[config.mk]
export PLATFORM = asap7
export DESIGN_NAME = button_press_classifier
export DESIGN_NICKNAME = d
export VERILOG_FILES = /design/src/rtl/button_press_classifier.sv
export SDC_FILE = /design/constraint.sdc
export NUM_CORES = 1
export LEC_CHECK = 0
export ABC_AREA = 0
export BUFFER_PORTS_ARGS = -buffer_cell BUFx4_ASAP7_75t_R
export CAP_MARGIN = 25
export CORE_MARGIN = 1.5
export CORE_UTILIZATION = 23
export CORNER = TC
export CTS_BUF_LIST = BUFx16f_ASAP7_75t_R
export DETAILED_ROUTE_END_ITERATION = 16
export HOLD_SLACK_MARGIN = 2.0
export PLACE_DENSITY = 0.4
export SLEW_MARGIN = 20
export SYNTH_ARGS = -nofsm -noshare
export SYNTH_HDL_FRONTEND = slang
export SYNTH_SLANG_ARGS = --single-unit
[constraint.sdc]
# times in ps, capacitances in fF
create_clock -name clk -period 590 [get_ports clk]
set_input_delay 59 -clock clk [delete_from_list [all_inputs] [get_ports clk]]
set_output_delay 59 -clock clk [all_outputs]
set_load 5 [all_outputs]
[src/rtl/button_press_classifier.sv]
// Turns a debounced button level into one-cycle short, long and repeat events.
// Pulses and held are registered; counters stop at their terminal values.
module button_press_classifier #(
   parameter int LONG_CYCLES   = 50_000_000,
   parameter int REPEAT_CYCLES = 10_000_000,
   parameter int REPEAT_EN     = 1,
   parameter int CNT_W         = 26
) (
   input  logic clk,
   input  logic reset,
   input  logic button_in,
   output logic short_press,
   output logic long_press,
   output logic repeat_pulse,
   output logic held
);

   localparam logic [1:0] IDLE      = 2'd0;
   localparam logic [1:0] PRESSED   = 2'd1;
   localparam logic [1:0] LONG_HELD = 2'd2;

   localparam logic [CNT_W-1:0] HMAX = CNT_W'(LONG_CYCLES - 1);
   localparam logic [CNT_W-1:0] RMAX = CNT_W'(REPEAT_CYCLES - 1);
   localparam logic [CNT_W-1:0] ONE  = CNT_W'(1);

   logic [1:0]       state, state_n;
   logic [CNT_W-1:0] hcnt, hcnt_n;
   logic [CNT_W-1:0] rcnt, rcnt_n;
   logic             short_n, long_n, rep_n;

   always_comb begin
      state_n = state;
      hcnt_n  = hcnt;
      rcnt_n  = rcnt;
      short_n = 1'b0;
      long_n  = 1'b0;
      rep_n   = 1'b0;
      case (state)
         IDLE: begin
            if (button_in) begin
               state_n = PRESSED;
               hcnt_n  = ONE;
            end
         end
         PRESSED: begin
            if (!button_in) begin
               state_n = IDLE;
               short_n = 1'b1;
            end else if (hcnt == HMAX) begin
               state_n = LONG_HELD;
               long_n  = 1'b1;
               rcnt_n  = '0;
            end else begin
               hcnt_n = hcnt + ONE;
            end
         end
         LONG_HELD: begin
            // A long press ends silently on release.
            if (!button_in) begin
               state_n = IDLE;
            end else if (rcnt == RMAX) begin
               rcnt_n = '0;
               rep_n  = (REPEAT_EN != 0);
            end else begin
               rcnt_n = rcnt + ONE;
            end
         end
         default: state_n = IDLE;
      endcase
   end

   always_ff @(posedge clk) begin
      if (reset) begin
         state        <= IDLE;
         hcnt         <= '0;
         rcnt         <= '0;
         short_press  <= 1'b0;
         long_press   <= 1'b0;
         repeat_pulse <= 1'b0;
         held         <= 1'b0;
      end else begin
         state        <= state_n;
         hcnt         <= hcnt_n;
         rcnt         <= rcnt_n;
         short_press  <= short_n;
         long_press   <= long_n;
         repeat_pulse <= rep_n;
         held         <= (state_n != IDLE);
      end
   end

endmodule

==> metrics.yaml <==
core_um2: 187
ys_warn_count: 1
worst_pin_slew_ps: 138
finalSetupViolCount: 0
antenna_cells: 0
cp_max_fo: 9
via_per_inst: 6.73
p_per_area_nw_per_um2: 5780
max_freq_mhz: 2690
p_leak_nw: 44.8
cp-start-kind: "flip-flop"
layout_commonest_cell: "DFFHQNx1"
hold_violations: 0
cts_resized: 0
dpl_cell_area_um2: 46.5
grt_pass1_wl_um: 1350
postSynthRegisterBits: 58
setup_ws_ps: 219
max_slew_margin_pct: 56.8
grt_max_degree: 27
nets: 343
cts_buffer_depth: 2
cts-root-buf: "BUFx16f"
postRouteAntennaNets: 0
ir_worst_vdd_uv: 1980
overflow: 0
cap_violations: 0
hpwl_um: 580
fin_area_um2: 49.7
status: "finished, final reports clean"
drt_iter0_drc: 61
synth_area_per_cell_um2: 0.131
h-tree-depth: 3
period_share_pct: 62.9
wl_per_cell_um: 1.93
insertion_delay_ps: 47
area_growth_pct: 12.4
final_cell_mix: "58 x DFFHQNx1, 32 x INVx1, 27 x OR4x1"
clock_sinks: 58
die-area_um2: 285
rows: 50
drive_gt1_share_pct: 26.1
die_h_um: 16.9
crit_type: "reg2reg"
seq_area_frac_synth_pct: 38.2
skew_ps: 3.27
cts_buffers: 9
syn-cell-area_um2: 44.3
port_buffers: 6
cp.arrival_ps: 411
die_x_um: 16.9
synthCells: 337
vias: 2994
drc: 0
cts_setup_buffers: 0
grt_setup_unrepaired: "no"
finalMaxSlewViolations: 0
routed_wl_um: 857
hp-class: "in2reg"
fin_crit_ps: 371
clkTransAtPathRegs_ps: 10
reg2reg_depth: 6
io_pins: 7
syn-num-nets: 340
cts_tree: "built"
grt_pass1_vias: 2726
endpoint_kind: "flip-flop"
pre_cts_ws_ps: 216
setup_tns_ps: 0
start_util_pct: 23.7
cts_hold_buf: 0
worstPathRequired_ps: 630
yosysUniqueCellTypes: 34
first_pass_iters: 2
grtUsageTotal_pct: 3.73
min_path_cells: 2
globalplace.congestion: 0.561
synthesized netlist by cell type (all sizes together):
master / n / area [um^2]
OR3: 22 / 1.92
DFFHQN: 58 / 16.9
AOI211: 2 / 0.350
AO21: 12 / 1.05
AO32: 2 / 0.233
NAND3: 1 / 0.160
OR2: 19 / 1.66
AND5: 2 / 0.233
OAI21: 20 / 2.33
XOR2: 4 / 0.642
AND4: 5 / 0.510
OA22: 2 / 0.292
OA211: 13 / 1.52
AOI21: 6 / 0.700
XNOR2: 7 / 1.14
BUF: 15 / 1.40
OR5: 10 / 1.17
OR4: 28 / 2.87
OA21: 9 / 0.919
NAND2: 16 / 1.46
INV: 29 / 1.27
AND3: 22 / 1.94
NOR3: 7 / 1.25
NOR2: 13 / 1.14
AND2: 13 / 1.20
layout make-up:
cell class,count,area (um^2)
multi-input cells,235,24.7
inverters,29,1.27
clock buffers,9,2.89
repair buffers,7,0.700
flip-flops and latches,58,16.9
fillers,756,137
clock inverters,7,0.379
well taps,100,2.92
layer usage:
| metal | wire [um] | track usage [%] | share of wire (%) |
|---|---|---|---|
| M3 | 404 | 6.88 | 47 |
| M7 | 0 | 0.0201 | 0 |
| M5 | 19 | 1.24 | 2.2 |
| M4 | 44 | 1.46 | 5.1 |
| M6 | 0 | 0.0439 | 0 |
| M2 | 388 | 8.62 | 45 |
path summary, 6_finish.rpt:
path         slack (ps)      from        to
max                 219   hcnt[0]  rcnt[10]
min reg2reg          61  rcnt[23]  rcnt[23]
min                  46     reset   rcnt[2]
max reg2reg         219   hcnt[0]  rcnt[10]
kinds of logic (layout without fill, tap and decap cells):
group	count (synthesis)	count (layout)	synth area share [%]
DFF	58	58	38.2
and+or+nand+nor	158	158	35.0
xor gates and xnor gates	11	11	4.02
AOI/OAI and AO/OA	66	66	16.7
buffers and inverters	44	52	6.03
critical path, stage by stage, from the launching register on:
cell,delay [ps]
DFFHQNx1,66
OR4x1,58
OR2x2,39
OR5x1,85
NAND2x2,41
AOI21x1,24
OA211x2,46
metrics by stage:
stage / cells / hold slack, ps / power [mW] / utilization, %
finish: 445 / 45.7 / 0.287 / 26.7
global placement: 429 / 62.6 / 0.128 / 24.9
global route: 445 / 46.7 / 0.295 / 26.7
floorplan: 337 / 57.0 / 0.127 / -
detailed placement: 429 / 61.3 / 0.128 / 24.9
CTS: 445 / 44.3 / 0.291 / 26.7
where the power goes:
group	internal, mW	switching (mW)
logic	0.00198	0.00451
registers	0.119	0.000622
clock network	0.107	0.0550
total	0.227	0.0601
sequential cells by signal, indices dropped and copies added, names as in the netlist:
name,flops
hcnt,26
held,1
long_press,1
rcnt,26
repeat_pulse,1
short_press,1
state,2
Power figures use the tool's default switching activity.
